==> config.mk <==
export PLATFORM = ihp-sg13g2
export DESIGN_NAME = multicycle_control
export DESIGN_NICKNAME = d
export VERILOG_FILES = /design/src/rtl/multicycle_control_pkg.sv /design/src/rtl/multicycle_control_watchdog.sv /design/src/rtl/multicycle_control.sv
export SDC_FILE = /design/constraint.sdc
export NUM_CORES = 1
export LEC_CHECK = 0
export ABC_AREA = 0
export BUFFER_PORTS_ARGS = -buffer_cell sg13g2_buf_2
export CORE_MARGIN = 20
export CORE_UTILIZATION = 45
export CTS_CLUSTER_DIAMETER = 80
export CTS_CLUSTER_SIZE = 8
export DETAILED_ROUTE_END_ITERATION = 8
export HOLD_SLACK_MARGIN = 0.08
export PLACE_DENSITY = 0.76
export RECOVER_POWER = 100
export REMOVE_ABC_BUFFERS = 1
export SYNTH_ARGS = -nofsm -noshare
export SYNTH_HDL_FRONTEND = slang
export SYNTH_SLANG_ARGS = --single-unit
export TNS_END_PERCENT = 5
==> constraint.sdc <==
create_clock -name clk -period 1.9 [get_ports clk]
set_clock_uncertainty 0.05 [all_clocks]
set_input_delay 0.38 -clock clk [delete_from_list [all_inputs] [get_ports clk]]
set_output_delay 0.38 -clock clk [all_outputs]
set_load 0.03 [all_outputs]
==> src/rtl/multicycle_control_pkg.sv <==
// Shared encodings for the multi-cycle MIPS control FSM: states, datapath mux codes, opcodes.
package multicycle_control_pkg;

  typedef enum logic [3:0] {
    S_IDLE     = 4'd0,
    S_FETCH    = 4'd1,
    S_DECODE   = 4'd2,
    S_MEM_ADDR = 4'd3,
    S_MEM_RD   = 4'd4,
    S_MEM_WB   = 4'd5,
    S_MEM_WR   = 4'd6,
    S_EXEC_R   = 4'd7,
    S_EXEC_I   = 4'd8,
    S_ALU_WB_R = 4'd9,
    S_ALU_WB_I = 4'd10,
    S_BRANCH   = 4'd11,
    S_JUMP     = 4'd12,
    S_HALT     = 4'd13
  } state_t;

  localparam logic [1:0] ALU_ADD    = 2'd0;
  localparam logic [1:0] ALU_SUB    = 2'd1;
  localparam logic [1:0] ALU_FUNCT  = 2'd2;
  localparam logic [1:0] ALU_OPCODE = 2'd3;

  localparam logic [1:0] SRCB_REG     = 2'd0;
  localparam logic [1:0] SRCB_FOUR    = 2'd1;
  localparam logic [1:0] SRCB_IMM     = 2'd2;
  localparam logic [1:0] SRCB_IMM_SH2 = 2'd3;

  localparam logic [1:0] PCSRC_ALU    = 2'd0;
  localparam logic [1:0] PCSRC_ALUOUT = 2'd1;
  localparam logic [1:0] PCSRC_JUMP   = 2'd2;

  localparam logic [5:0] OP_RTYPE = 6'h00;
  localparam logic [5:0] OP_J     = 6'h02;
  localparam logic [5:0] OP_BEQ   = 6'h04;
  localparam logic [5:0] OP_BNE   = 6'h05;
  localparam logic [5:0] OP_ADDI  = 6'h08;
  localparam logic [5:0] OP_SLTI  = 6'h0A;
  localparam logic [5:0] OP_ANDI  = 6'h0C;
  localparam logic [5:0] OP_ORI   = 6'h0D;
  localparam logic [5:0] OP_LW    = 6'h23;
  localparam logic [5:0] OP_SW    = 6'h2B;

  // Post-decode dispatch; unknown opcodes land in HALT.
  function automatic state_t decode_dispatch(input logic [5:0] op);
    state_t nxt;
    case (op)
      OP_LW, OP_SW:                     nxt = S_MEM_ADDR;
      OP_RTYPE:                         nxt = S_EXEC_R;
      OP_ADDI, OP_ANDI, OP_ORI, OP_SLTI: nxt = S_EXEC_I;
      OP_BEQ, OP_BNE:                   nxt = S_BRANCH;
      OP_J:                             nxt = S_JUMP;
      default:                          nxt = S_HALT;
    endcase
    return nxt;
  endfunction

endpackage

==> src/rtl/multicycle_control_watchdog.sv <==
// Memory wait-state watchdog: counts consecutive unanswered request cycles and flags the limit.
module multicycle_control_watchdog #(
  parameter int unsigned MAX_WAIT = 255
) (
  input  logic clk,
  input  logic rst,
  input  logic req,
  input  logic ready,
  input  logic clear,
  output logic expire
);

  localparam int unsigned CW    = (MAX_WAIT < 2) ? 1 : $clog2(MAX_WAIT);
  localparam int unsigned LIMIT = (MAX_WAIT == 0) ? 0 : MAX_WAIT - 1;

  logic [CW-1:0] wait_cnt;

  // The current wait cycle is the MAX_WAIT-th one; a same-cycle ready still wins.
  assign expire = (MAX_WAIT != 0) && req && !ready && (wait_cnt == CW'(LIMIT));

  always_ff @(posedge clk or negedge rst) begin
    if (!rst) begin
      wait_cnt <= '0;
    end else if (clear || ready || !req) begin
      wait_cnt <= '0;
    end else if (MAX_WAIT != 0) begin
      wait_cnt <= wait_cnt + CW'(1);
    end
  end

endmodule

==> src/rtl/multicycle_control.sv <==
// Multi-cycle MIPS control unit: sequences one shared variable-latency memory and the datapath.
module multicycle_control
  import multicycle_control_pkg::*;
#(
  parameter int unsigned MAX_WAIT = 255,
  parameter int unsigned CNT_W    = 32
) (
  input  logic             clk,
  input  logic             rst,
  input  logic [5:0]       opcode,
  input  logic             alu_zero,
  input  logic             mem_ready,
  output logic [3:0]       state,
  output logic             mem_req,
  output logic             mem_we,
  output logic             mem_addr_sel,
  output logic             ir_write,
  output logic             pc_write,
  output logic [1:0]       pc_src,
  output logic             alu_src_a,
  output logic [1:0]       alu_src_b,
  output logic [1:0]       alu_op,
  output logic             reg_write,
  output logic             reg_dst,
  output logic             mem_to_reg,
  output logic             instr_done,
  output logic [CNT_W-1:0] retired,
  output logic             illegal,
  output logic             timeout
);

  state_t           state_q, state_d;
  logic             mem_phase_c;
  logic             expire_c;
  logic             wd_clear_c;
  logic             set_illegal_c;
  logic             set_timeout_c;
  logic             illegal_q, timeout_q;
  logic [CNT_W-1:0] retired_q;

  assign state   = state_q;
  assign retired = retired_q;
  assign illegal = illegal_q;
  assign timeout = timeout_q;

  // Request states are decoded straight from the register so the watchdog sees no comb loop.
  assign mem_phase_c = (state_q == S_FETCH) || (state_q == S_MEM_RD) || (state_q == S_MEM_WR);
  assign wd_clear_c  = (state_d != state_q);

  multicycle_control_watchdog #(
    .MAX_WAIT (MAX_WAIT)
  ) u_watchdog (
    .clk    (clk),
    .rst    (rst),
    .req    (mem_phase_c),
    .ready  (mem_ready),
    .clear  (wd_clear_c),
    .expire (expire_c)
  );

  always_ff @(posedge clk or negedge rst) begin
    if (!rst) state_q <= S_IDLE;
    else      state_q <= state_d;
  end

  always_comb begin
    state_d       = state_q;
    mem_req       = 1'b0;
    mem_we        = 1'b0;
    mem_addr_sel  = 1'b0;
    ir_write      = 1'b0;
    pc_write      = 1'b0;
    pc_src        = PCSRC_ALU;
    alu_src_a     = 1'b0;
    alu_src_b     = SRCB_REG;
    alu_op        = ALU_ADD;
    reg_write     = 1'b0;
    reg_dst       = 1'b0;
    mem_to_reg    = 1'b0;
    instr_done    = 1'b0;
    set_illegal_c = 1'b0;
    set_timeout_c = 1'b0;
    case (state_q)
      S_IDLE: state_d = S_FETCH;
      S_FETCH: begin
        mem_req   = 1'b1;
        alu_src_b = SRCB_FOUR;
        if (mem_ready) begin
          ir_write = 1'b1;
          pc_write = 1'b1;
          state_d  = S_DECODE;
        end else if (expire_c) begin
          set_timeout_c = 1'b1;
          state_d       = S_HALT;
        end
      end
      S_DECODE: begin
        alu_src_b     = SRCB_IMM_SH2;
        state_d       = decode_dispatch(opcode);
        set_illegal_c = (state_d == S_HALT);
      end
      S_MEM_ADDR: begin
        alu_src_a = 1'b1;
        alu_src_b = SRCB_IMM;
        state_d   = (opcode == OP_SW) ? S_MEM_WR : S_MEM_RD;
      end
      S_MEM_RD: begin
        mem_req      = 1'b1;
        mem_addr_sel = 1'b1;
        if (mem_ready) begin
          state_d = S_MEM_WB;
        end else if (expire_c) begin
          set_timeout_c = 1'b1;
          state_d       = S_HALT;
        end
      end
      S_MEM_WB: begin
        reg_write  = 1'b1;
        mem_to_reg = 1'b1;
        instr_done = 1'b1;
        state_d    = S_FETCH;
      end
      S_MEM_WR: begin
        mem_req      = 1'b1;
        mem_we       = 1'b1;
        mem_addr_sel = 1'b1;
        if (mem_ready) begin
          instr_done = 1'b1;
          state_d    = S_FETCH;
        end else if (expire_c) begin
          set_timeout_c = 1'b1;
          state_d       = S_HALT;
        end
      end
      S_EXEC_R: begin
        alu_src_a = 1'b1;
        alu_src_b = SRCB_REG;
        alu_op    = ALU_FUNCT;
        state_d   = S_ALU_WB_R;
      end
      S_EXEC_I: begin
        alu_src_a = 1'b1;
        alu_src_b = SRCB_IMM;
        alu_op    = ALU_OPCODE;
        state_d   = S_ALU_WB_I;
      end
      S_ALU_WB_R: begin
        reg_write  = 1'b1;
        reg_dst    = 1'b1;
        instr_done = 1'b1;
        state_d    = S_FETCH;
      end
      S_ALU_WB_I: begin
        reg_write  = 1'b1;
        instr_done = 1'b1;
        state_d    = S_FETCH;
      end
      S_BRANCH: begin
        alu_src_a  = 1'b1;
        alu_src_b  = SRCB_REG;
        alu_op     = ALU_SUB;
        pc_src     = PCSRC_ALUOUT;
        pc_write   = (opcode == OP_BEQ) ? alu_zero : ~alu_zero;
        instr_done = 1'b1;
        state_d    = S_FETCH;
      end
      S_JUMP: begin
        pc_write   = 1'b1;
        pc_src     = PCSRC_JUMP;
        instr_done = 1'b1;
        state_d    = S_FETCH;
      end
      S_HALT: state_d = S_HALT;
      default: state_d = S_HALT;
    endcase
  end

  // Sticky halt causes and the retired-instruction counter.
  always_ff @(posedge clk or negedge rst) begin
    if (!rst) begin
      illegal_q <= 1'b0;
      timeout_q <= 1'b0;
      retired_q <= '0;
    end else begin
      if (set_illegal_c) illegal_q <= 1'b1;
      if (set_timeout_c) timeout_q <= 1'b1;
      if (instr_done)    retired_q <= retired_q + CNT_W'(1);
    end
  end

endmodule

## Word level (Yosys, flattened, before mapping)

Index checks and enable logic that the tools add are counted.

| storage, ports and cells | value |
|---|---|
| flip-flop bits (word level) | 46 |
| bits of input ports | 10 |
| output and inout bits | 54 |
| logic and storage cells | 80 |

| operators by class | value |
|---|---|
| $add $sub $neg | 2 |
| equal/unequal tests | 24 |
| mux-type cells | 28 |
| bitwise gates (word level) | 1 |
| reductions and logical operators | 20 |

Operators with widths:

| operator | count |
|---|---|
| 32-bit by 1-bit adder with 32-bit output, second input constant | 1 |
| 4-bit one-hot mux with 8 select lines | 1 |
| 4-bit == test, second input constant | 6 |
| 6-bit by 4-bit == test with 1-bit output, second input constant | 4 |
| 4-bit 2-to-1 mux | 5 |
| 4-bit one-hot mux with 5 select lines | 1 |
| 4-bit by 3-bit == test with 1-bit output, second input constant | 4 |
| 1-bit 2-to-1 mux | 14 |
| 6-bit by 3-bit == test with 1-bit output, second input constant | 2 |
| 6-bit == test, second input constant | 2 |
| 2-bit one-hot mux with 3 select lines | 2 |
| 8-bit by 1-bit adder with 8-bit output, second input constant | 1 |
| 4-bit by 2-bit == test with 1-bit output, second input constant | 2 |
| 8-bit == test, second input constant | 1 |
| 8-bit 2-to-1 mux | 1 |
| 2-bit OR reduction | 4 |
| 4-bit OR reduction | 2 |
| 6-bit by 2-bit == test with 1-bit output, second input constant | 1 |
| 6-bit zero test | 1 |
| 3-bit OR reduction | 2 |
| 6-bit OR reduction | 1 |
| 5-bit OR reduction | 1 |
| 4-bit by 1-bit == test with 1-bit output, second input constant | 1 |
| 4-bit zero test | 1 |
| 9 further kinds | 14 |

## Logic depth before layout (Yosys ltp)

Gate-level depths: netlist of the first run.

| logic depth | value |
|---|---|
| depth in word-level cells | 12 |
| gate-level depth with buffers | 8 |
| mapped depth without buffers | 6 |

## Hierarchy

From an unflattened synthesis of the first run, not the netlist that was laid out.

| unflattened totals | value |
|---|---|
| cell total of the unflattened synthesis | 304 |
| area, all modules | 5,053.0 µm² |

Modules (own cells, without submodules):

| module | times used | cells an instance | area an instance (µm²) | seq. area each (µm²) |
|---|---|---|---|---|
| multicycle_control | 1 | 265 | 4,354.4 | 1,861.6 |
| multicycle_control_watchdog | 1 | 39 | 698.5 | 391.9 |

## Least setup slack after synthesis of the first run

Ideal clock, no wire load.

| path | value |
|---|---|
| path type | reg-to-output |
| from | register state_q[0] (netlist: state[0]) |
| to | output pc_write |
| data arrival time | 1,131 ps |
| data required time | 1,470 ps |
| setup slack | 339 ps |
| stages on the path, launching flop included | 6 |
| buffers on the path | 1 |
| path through | dfrbpq_1 > buf_1 > nand2_1 > nor2_1 > a221oi_1 > inv_1 |

| between the ends | value |
|---|---|
| longest elaborated chain between the ends | 2 |
| elaborated cells on any way between the ends | 4 |
| classes of those cells | eq/ne (3); mux (1) |

Ends and longest elaborated chain:

| what | line | RTL |
|---|---|---|
| from (decl) | multicycle_control.sv:32 | `state_t state_q, state_d;` |
| from (signal assigned) | multicycle_control.sv:63 | `else state_q <= state_d;` |
| 4-bit == test / 4-bit by 1-bit == test with 1-bit output (equally long branches) | multicycle_control.sv:83 | `case (state_q)` |
| 1-bit one-hot mux with 3 select lines * | multicycle_control.sv:83 |  |
| to (decl) | multicycle_control.sv:18 | `output logic pc_write,` |

Mark *: on every way between the ends. The rest lies on a longest branch, timed or not.

## Final worst setup path of the first run

| path | value |
|---|---|
| from | register state_q[3] (netlist: state[3]) |
| to | output pc_write |

Same word-level chain as after synthesis.

==> results.txt, run 1 <==
Critical path required time - 1.47 ns
Power share of the combinational group - 33.9%
Total negative setup slack - 0 ns
Vias - 2,110
CTS Root Cell - buf_4
Post-synthesis sequential area ratio - 49.8%
Hold Buf Count CTS - 0
CP Data Arrival Time - 1.29 ns
Inst Count DP - 346
Critical Path End Type - primary output
Die width - 140 µm
Hold WS - 0.234 ns
FMAX - 0.581 GHz
Crit start category - flip-flop
Setup Viol. Count Final - 0
Die height - 140 µm
P_leak - 281 nW
Initial Utilization - 48.0%
Clock tree sinks - 46
Register share of total power - 53.4%
Final Hold Violating Endpoints - 0
Setup CP Type - flip-flop to primary output
Tapcells - 0
H-tree depth - 3
Antenna viol nets, final - 0
Vias/cell - 5.91
Gr usage total - 6.03%
Proportion of power drawn by the clock network - 12.7%
Placer Congestion - 0.539
Total wire length - 8590 µm
CTS clk-pin slew, worst paths - 0.04 ns
Worst Max-Slew Pin Slew - 0.376 ns
Fin crit share - 90.6%
Slew Viols, Final - 0
CP max FO - 8
NetSw - 0.000949 W
Worst slew margin - 85.0%
CTS buffer count - 9
Post-layout min period - 1.72 ns
CTS tree - built
DR DRC count - 0
DIE AREA - 19,700 µm²
Outcome - finished clean
RSZ-0062 raised after global routing - false
Sw Ratio - 32.9%
Worst IR drop on VDD - 6.16 mV
Ant. Diodes - 0
Avg WL per Cell - 24.1 µm
TritonRoute pass-1 iters - 4
First-pass GRT wire length - 13,400 µm
Max-fanout violation count - 0
Post-DP HPWL - 6860 µm
Row count - 25
Count of nets after finishing - 367
Netlist Area Pre-Place - 4530 µm²
Worst hold path type - flip-flop to flip-flop
Clock Latency Late Sink - 0.23 ns
Non-Filler Instances - 357
Total of cells resized after clock tree synthesis - 0
Postcts setup bufs - 0
Initial antenna violation count - 0
Max cap viols - 0
Max clock buf depth - 2
Synth unique cells - 26
Overflow left after global routing - 0
Core Box Area - 9430 µm²
Number of global-route vias before repair - 2,156
Yosys warns - 1
Largest net degree at the start of global routing - 9
Num ports - 64
Port Buffer Count - 63
Area growth syn-to-layout - 15.2%
Syn Inst Count - 273
Cell Int Power - 0.00194 W
DRT iter0 DRCs - 116
Mean post-synth cell area - 16.6 µm²
Pwr dens - 554 nW/µm²
Fraction of layout cells with a size suffix above 1 - 5.88%
Number of synthesized register bits - 46
==> final cells by class <==
type,count,area (µm²)
clock inverter,2,10.9
inverter,10,56.2
fill,553,4220
multi-input combinational,207,2140
sequential,46,2250
timing repair buffer,83,621
clock buffer,9,131
==> per-layer routing <==
layer	part of all wire [%]	global-route usage (%)	routed length [µm]
Metal4	0.78	0	67
Metal3	44	9.56	3800
Metal5	0	0	0
Metal2	55	15.2	4720
==> Yosys cell counts, drive strengths merged <==
master  number  share of area [%]
and4         1               0.32
o21ai        7                1.4
nor2b        4               0.80
nand2       20                3.2
nor3        15                3.0
or2          7                1.4
nand4       14                3.4
buf         10                1.7
nand3       19                3.8
xnor2       26                8.3
nor4         6                1.7
a21oi       10                2.0
mux2         1               0.40
a21o         4                1.1
nand3b       4                1.1
and3         4                1.1
and2         7                1.4
xor2        14                4.5
nand2b      11                2.2
inv         10                1.2
nor2        28                4.5
dfrbpq      46                 50
a221oi       5                1.6
==> state kept, by name, summed over array words and instances, names as in the netlist <==
name                 count
retired                 32
timeout                  1
u_watchdog.wait_cnt      8
illegal                  1
state                    4
==> power by group through the flow <==
stage / clock (W) / sequential (W) / combinational [W]
after floorplan: 0 / 0.00167 / 0.000519
after global placement: 0 / 0.00156 / 0.00101
after detailed placement: 0 / 0.00156 / 0.00103
after CTS: 0.000383 / 0.00154 / 0.00103
after global routing: 0.000412 / 0.00156 / 0.00108
final: 0.000367 / 0.00154 / 0.000980
==> worst max-delay path, stage by stage (launching register included) <==
cell and delay [ns]:
dfrbpq_1 0.24, buf_1 0.16, or2_1 0.16, nor2_1 0.20
a221oi_1 0.14, inv_1 0.05, buf_2 0.12
==> through the flow <==
stage	area (µm²)	setup slack (ns)	power, W	util (%)
final	5210	0.179	0.00289	55.3
after global routing	5210	0.0428	0.00305	55.3
after CTS	5310	0.179	0.00295	56.3
after detailed placement	5170	0.202	0.00258	54.8
after global placement	5170	0.263	0.00257	54.8
after floorplan	4450	0.189	0.00219	-
==> kinds of logic after synthesis <==
group | Yosys count | synth area share, %
AOI/OAI and AO/OA | 26 | 6.13
DFF | 46 | 49.8
and+or+nand+nor | 140 | 27.9
muxes | 1 | 0.401
buffers and inverters | 20 | 2.93
xor gates and xnor gates | 40 | 12.8
==> worst paths after layout <==
path | depth (start not counted) | start | slack, ns | to
setup reg to reg | 5 | retired[11]$_DFFE_PN0P_ | 0.19 | retired[26]$_DFFE_PN0P_
hold / removal | 1 | retired[20]$_DFFE_PN0P_ | 0.23 | retired[20]$_DFFE_PN0P_
min in group asynchronous | 1 | rst | 0.42 | retired[14]$_DFFE_PN0P_
max in group asynchronous | 2 | rst | 1.09 | illegal$_DFFE_PN0P_
hold reg to reg | 1 | retired[20]$_DFFE_PN0P_ | 0.23 | retired[20]$_DFFE_PN0P_
setup / recovery | 6 | state[3]$_DFF_PN0_ | 0.18 | pc_write
==> layout by cell type (no fill, tap or decap), types with 9 or more instances in the layout <==
master | netlist | final
xor2_1 | 14 | 14
buf_4 | 0 | 9
nor3_1 | 15 | 15
a21oi_1 | 10 | 10
buf_2 | 2 | 10
dfrbpq_1 | 46 | 46
nand2b_1 | 11 | 11
nor2_1 | 28 | 28
nand3_1 | 19 | 19
nand2_1 | 20 | 20
buf_1 | 8 | 73
xnor2_1 | 26 | 26
inv_1 | 9 | 11
nand4_1 | 14 | 14
No activity file was read; power rests on OpenSTA's default activity.
==> inputs of run 2 (changes only) <==
clock period = 2.19 ns   (was 1.9 ns; I/O delays follow)
==> run 2 against run 1 <==
Against the previous run: setup slack improved by 0.094 ns; critical path depth unchanged; combinational power decreased by 12%; hold slack about the same; cell count unchanged; total power decreased by 13%; die area unchanged; sequential cell count unchanged.
==> results.txt, run 2 (same netlist as run 1, synthesis figures left out) <==
Outcome - finished clean
R2R Setup Slk - 0.43 ns
Number of global-route vias before repair - 2,158
Vias/cell - 6.02
CTS buffer count - 9
CTS tree - built
Worst R2R Path Depth - 5
Total negative setup slack - 0 ns
Worst Max-Slew Pin Slew - 0.344 ns
Hold path depth - 1
Max clock buf depth - 2
Core Box Area - 9430 µm²
Largest net degree at the start of global routing - 9
Critical Path End Type - primary output
Post-DP HPWL - 6950 µm
Area growth syn-to-layout - 14.8%
WP depth - 6
Slew Viols, Final - 0
Hold Buf Count CTS - 0
Num ports - 64
Antenna viol nets, final - 0
Final Hold Violating Endpoints - 0
CP Data Arrival Time - 1.43 ns
Routed wl Metal4 - 229 µm
Max-fanout violation count - 0
CP bufs+invs - 3
Critical Path, Cell by Cell - buf_1, nand2b_1, a21oi_1, a21oi_1, inv_2, buf_1
Setup CP Type - flip-flop to primary output
Vias - 2,150
Placer Congestion - 0.537
Critical Path Max Stage Delay - 0.27 ns
Port Buffer Count - 63
CTS Root Cell - buf_4
Dpl ws - 0.443 ns
Overflow left after global routing - 0
Max cap viols - 0
Metal2 WL - 4720 µm
H-tree depth - 3
Count of nets after finishing - 367
Critical path required time - 1.70 ns
Fin crit share - 87.5%
Initial Utilization - 48.0%
Number of flip-flops in the largest register - 32
Max stage delay cell, worst path - a21oi_1
P_leak - 279 nW
Setup Viol. Count Final - 0
Non-Filler Instances - 357
Total wire length - 8760 µm
Die width - 140 µm
Inst Count DP - 346
WL Metal3 - 3810 µm
Worst slew margin - 86.3%
First-pass GRT wire length - 13,500 µm
Worst hold path type - flip-flop to flip-flop
Die height - 140 µm
Worst IR drop on VDD - 4.38 mV
RSZ-0062 raised after global routing - false
Gr usage total - 6.07%
Commonest non-fill, non-tap cell in the layout - buf_1
Post-layout min period - 1.92 ns
Initial antenna violation count - 0
DRT iter0 DRCs - 106
FMAX - 0.522 GHz
Row count - 25
CTS clk-pin slew, worst paths - 0.04 ns
CP max FO - 8
Worst setup margin - 0.273 ns
Ant. Diodes - 0
Pwr dens - 483 nW/µm²
Tapcells - 0
Total of cells resized after clock tree synthesis - 0
Clock tree sinks - 46
DIE AREA - 19,700 µm²
Clock Latency Late Sink - 0.23 ns
Crit start category - flip-flop
Fraction of layout cells with a size suffix above 1 - 5.04%
Commonest cells after routing, fill and taps aside - buf_1, dfrbpq_1, nor2_1, xnor2_1, nand2_1
TritonRoute pass-1 iters - 4
Avg WL per Cell - 24.5 µm
DR DRC count - 0
Postcts setup bufs - 0
Kind of cell adding the most delay to the critical path - buffers and inverters
==> run 2: worst paths after layout <==
path / start / endpoint
max: state[1]$_DFF_PN0_ / instr_done
min reg2reg: retired[31]$_DFFE_PN0P_ / retired[31]$_DFFE_PN0P_
min: retired[31]$_DFFE_PN0P_ / retired[31]$_DFFE_PN0P_
max reg2reg: retired[11]$_DFFE_PN0P_ / retired[25]$_DFFE_PN0P_
min in group asynchronous: rst / retired[20]$_DFFE_PN0P_
max in group asynchronous: rst / retired[11]$_DFFE_PN0P_
==> run 2: cell type report <==
class	instances	area (µm²)
Inverter	10	56.2
Timing Repair Buffer	83	617
Fill cell	561	4240
Clock buffer	9	131
Multi-Input combinational cell	207	2130
Sequential cell	46	2250
Clock inverter	2	10.9
==> run 2: stage by stage <==
| stage | hold WS (ns) | cell area [µm²] | power, W | utilization, % |
|---|---|---|---|---|
| 2_1_floorplan | 0.247 | 4450 | 0.00190 | - |
| 3_3_place_gp | 0.219 | 5170 | 0.00222 | 54.8 |
| 3_5_place_dp | 0.227 | 5170 | 0.00225 | 54.8 |
| 4_1_cts | 0.240 | 5310 | 0.00257 | 56.3 |
| 5_1_grt | 0.249 | 5200 | 0.00264 | 55.1 |
| 6_report | 0.234 | 5200 | 0.00251 | 55.1 |
==> run 2: worst reg2reg max path, stage delays in order, from the launching register on <==
cell and delay [ns]:
dfrbpq_1 0.22, nand4_1 0.24, nor4_1 0.35, nand4_1 0.40, nor4_1 0.22, xor2_1 0.15
==> run 2: per-layer routing <==
layer | GRT usage, % | vias to the layer above | share of wire [%]
Metal5 | 0 | - | 0
Metal3 | 9.65 | 51 | 44
Metal4 | 0 | 0 | 2.6
Metal2 | 15.3 | 960 | 54
Metal1 | - | 1139 | -
==> run 2: power breakdown <==
group | internal (W) | switching (W)
sequential | 0.00125 | 0.0000712
clock | 0.000154 | 0.000174
combinational | 0.000268 | 0.000590
==> inputs of run 3 (changes only) <==
REMOVE_ABC_BUFFERS = not set   (was 1)
==> run 3 against run 2 <==
Against the previous run: count of clock-buffer cells in the layout unchanged; setup slack improved by 0.047 ns; critical path depth up 1; core utilization is 0.21 points higher; largest cell class unchanged.
==> results.txt, run 3 (same netlist as run 1, synthesis figures left out) <==
Outcome - finished clean
Fraction of layout cells with a size suffix above 1 - 4.72%
Gr usage total - 6.19%
DR DRC count - 0
CTS Root Cell - buf_4
Avg WL per Cell - 24.2 µm
CP Data Arrival Time - 1.38 ns
Ant. Diodes - 0
Core Box Area - 9430 µm²
Setup Viol. Count Final - 0
Worst IR drop on VDD - 3.66 mV
Slew Viols, Final - 0
Worst Max-Slew Pin Slew - 0.414 ns
Initial Utilization - 48.0%
Clock Latency Late Sink - 0.23 ns
CTS clk-pin slew, worst paths - 0.05 ns
Number of flip-flops in the largest register - 32
TritonRoute pass-1 iters - 4
Postcts setup bufs - 0
Num ports - 64
Final Hold Violating Endpoints - 0
Number of global-route vias before repair - 2,191
Worst slew margin - 83.5%
Antenna viol nets, final - 0
Tapcells - 0
Vias/cell - 5.91
Row count - 25
Die width - 140 µm
Die height - 140 µm
P_leak - 283 nW
Pwr dens - 480 nW/µm²
Hold WS - 0.231 ns
Total of cells resized after clock tree synthesis - 0
Max clock buf depth - 2
FMAX - 0.535 GHz
DIE AREA - 19,700 µm²
Commonest cells after routing, fill and taps aside - buf_1, dfrbpq_1, nor2_1, xnor2_1, nand2_1
Max cap viols - 0
Setup CP Type - flip-flop to primary output
Largest net degree at the start of global routing - 9
Total negative setup slack - 0 ns
Total wire length - 8710 µm
First-pass GRT wire length - 14,000 µm
CP max FO - 8
Post-layout min period - 1.87 ns
H-tree depth - 3
Clock tree sinks - 46
CTS buffer count - 9
Initial antenna violation count - 0
Vias - 2,128
Critical Path End Type - primary output
Placer Congestion - 0.511
Area growth syn-to-layout - 15.3%
CTS tree - built
Post-synth net total - 283
Max-fanout violation count - 0
Fin crit share - 85.4%
RSZ-0062 raised after global routing - false
R2R Setup Slk - 0.38 ns
Critical path required time - 1.70 ns
Crit start category - flip-flop
Worst hold path type - flip-flop to flip-flop
Port Buffer Count - 63
Hold Buf Count CTS - 0
Design area - 5220 µm²
Overflow left after global routing - 0
Count of nets after finishing - 370
Commonest non-fill, non-tap cell in the layout - buf_1
DRT iter0 DRCs - 97
DP Area - 5190 µm²
Post-DP HPWL - 7180 µm
==> run 3: stage by stage <==
stage          cells  setup slack (ns)  power [W]  utilization, %
6_report         360             0.320    0.00250            55.3
5_1_grt          360             0.149    0.00264            55.3
4_1_cts          360             0.337    0.00257            56.5
3_5_place_dp     349             0.430    0.00225            55.0
3_3_place_gp     349             0.440    0.00223            55.0
2_1_floorplan    273             0.571    0.00193               -
==> run 3: path summary, 6_finish.rpt <==
path                                    startpoint                 endpoint  cells after the start
max reg2reg                retired[11]$_DFFE_PN0P_  retired[26]$_DFFE_PN0P_                      5
max                             state[3]$_DFF_PN0_                 pc_write                      7
min in group asynchronous                      rst  retired[28]$_DFFE_PN0P_                      1
min                        retired[31]$_DFFE_PN0P_  retired[31]$_DFFE_PN0P_                      1
min reg2reg                retired[31]$_DFFE_PN0P_  retired[31]$_DFFE_PN0P_                      1
max in group asynchronous                      rst  retired[14]$_DFFE_PN0P_                      3
==> run 3: final cells by class <==
cell class                      count  area [µm²]
Sequential cell                    46        2250
Timing Repair Buffer               86         639
Inverter                           10        54.4
Clock inverter                      2        10.9
Multi-Input combinational cell    207        2130
Clock buffer                        9         131
Fill cell                         543        4220
==> run 3: routing by layer <==
metal	wire length, µm	share of wire [%]	vias up	track usage, %
Metal1	-	-	1146	-
Metal5	0	0	-	0
Metal2	5060	58	951	16.9
Metal4	127	1.5	0	0.0475
Metal3	3520	40	31	8.84
==> run 3: where the power goes <==
| part | total [W] | internal [W] | switching, W |
|---|---|---|---|
| sequential | 0.00131 | 0.00125 | 0.0000597 |
| clock | 0.000325 | 0.000154 | 0.000171 |
| combinational | 0.000864 | 0.000274 | 0.000590 |
==> run 3: worst max-delay path, stage by stage (launching register included) <==
cell and delay (ns):
dfrbpq_1 0.21, buf_1 0.13, buf_1 0.16, or2_1 0.17, nor2_1 0.16, a221oi_1 0.13, inv_1 0.05, buf_1 0.15
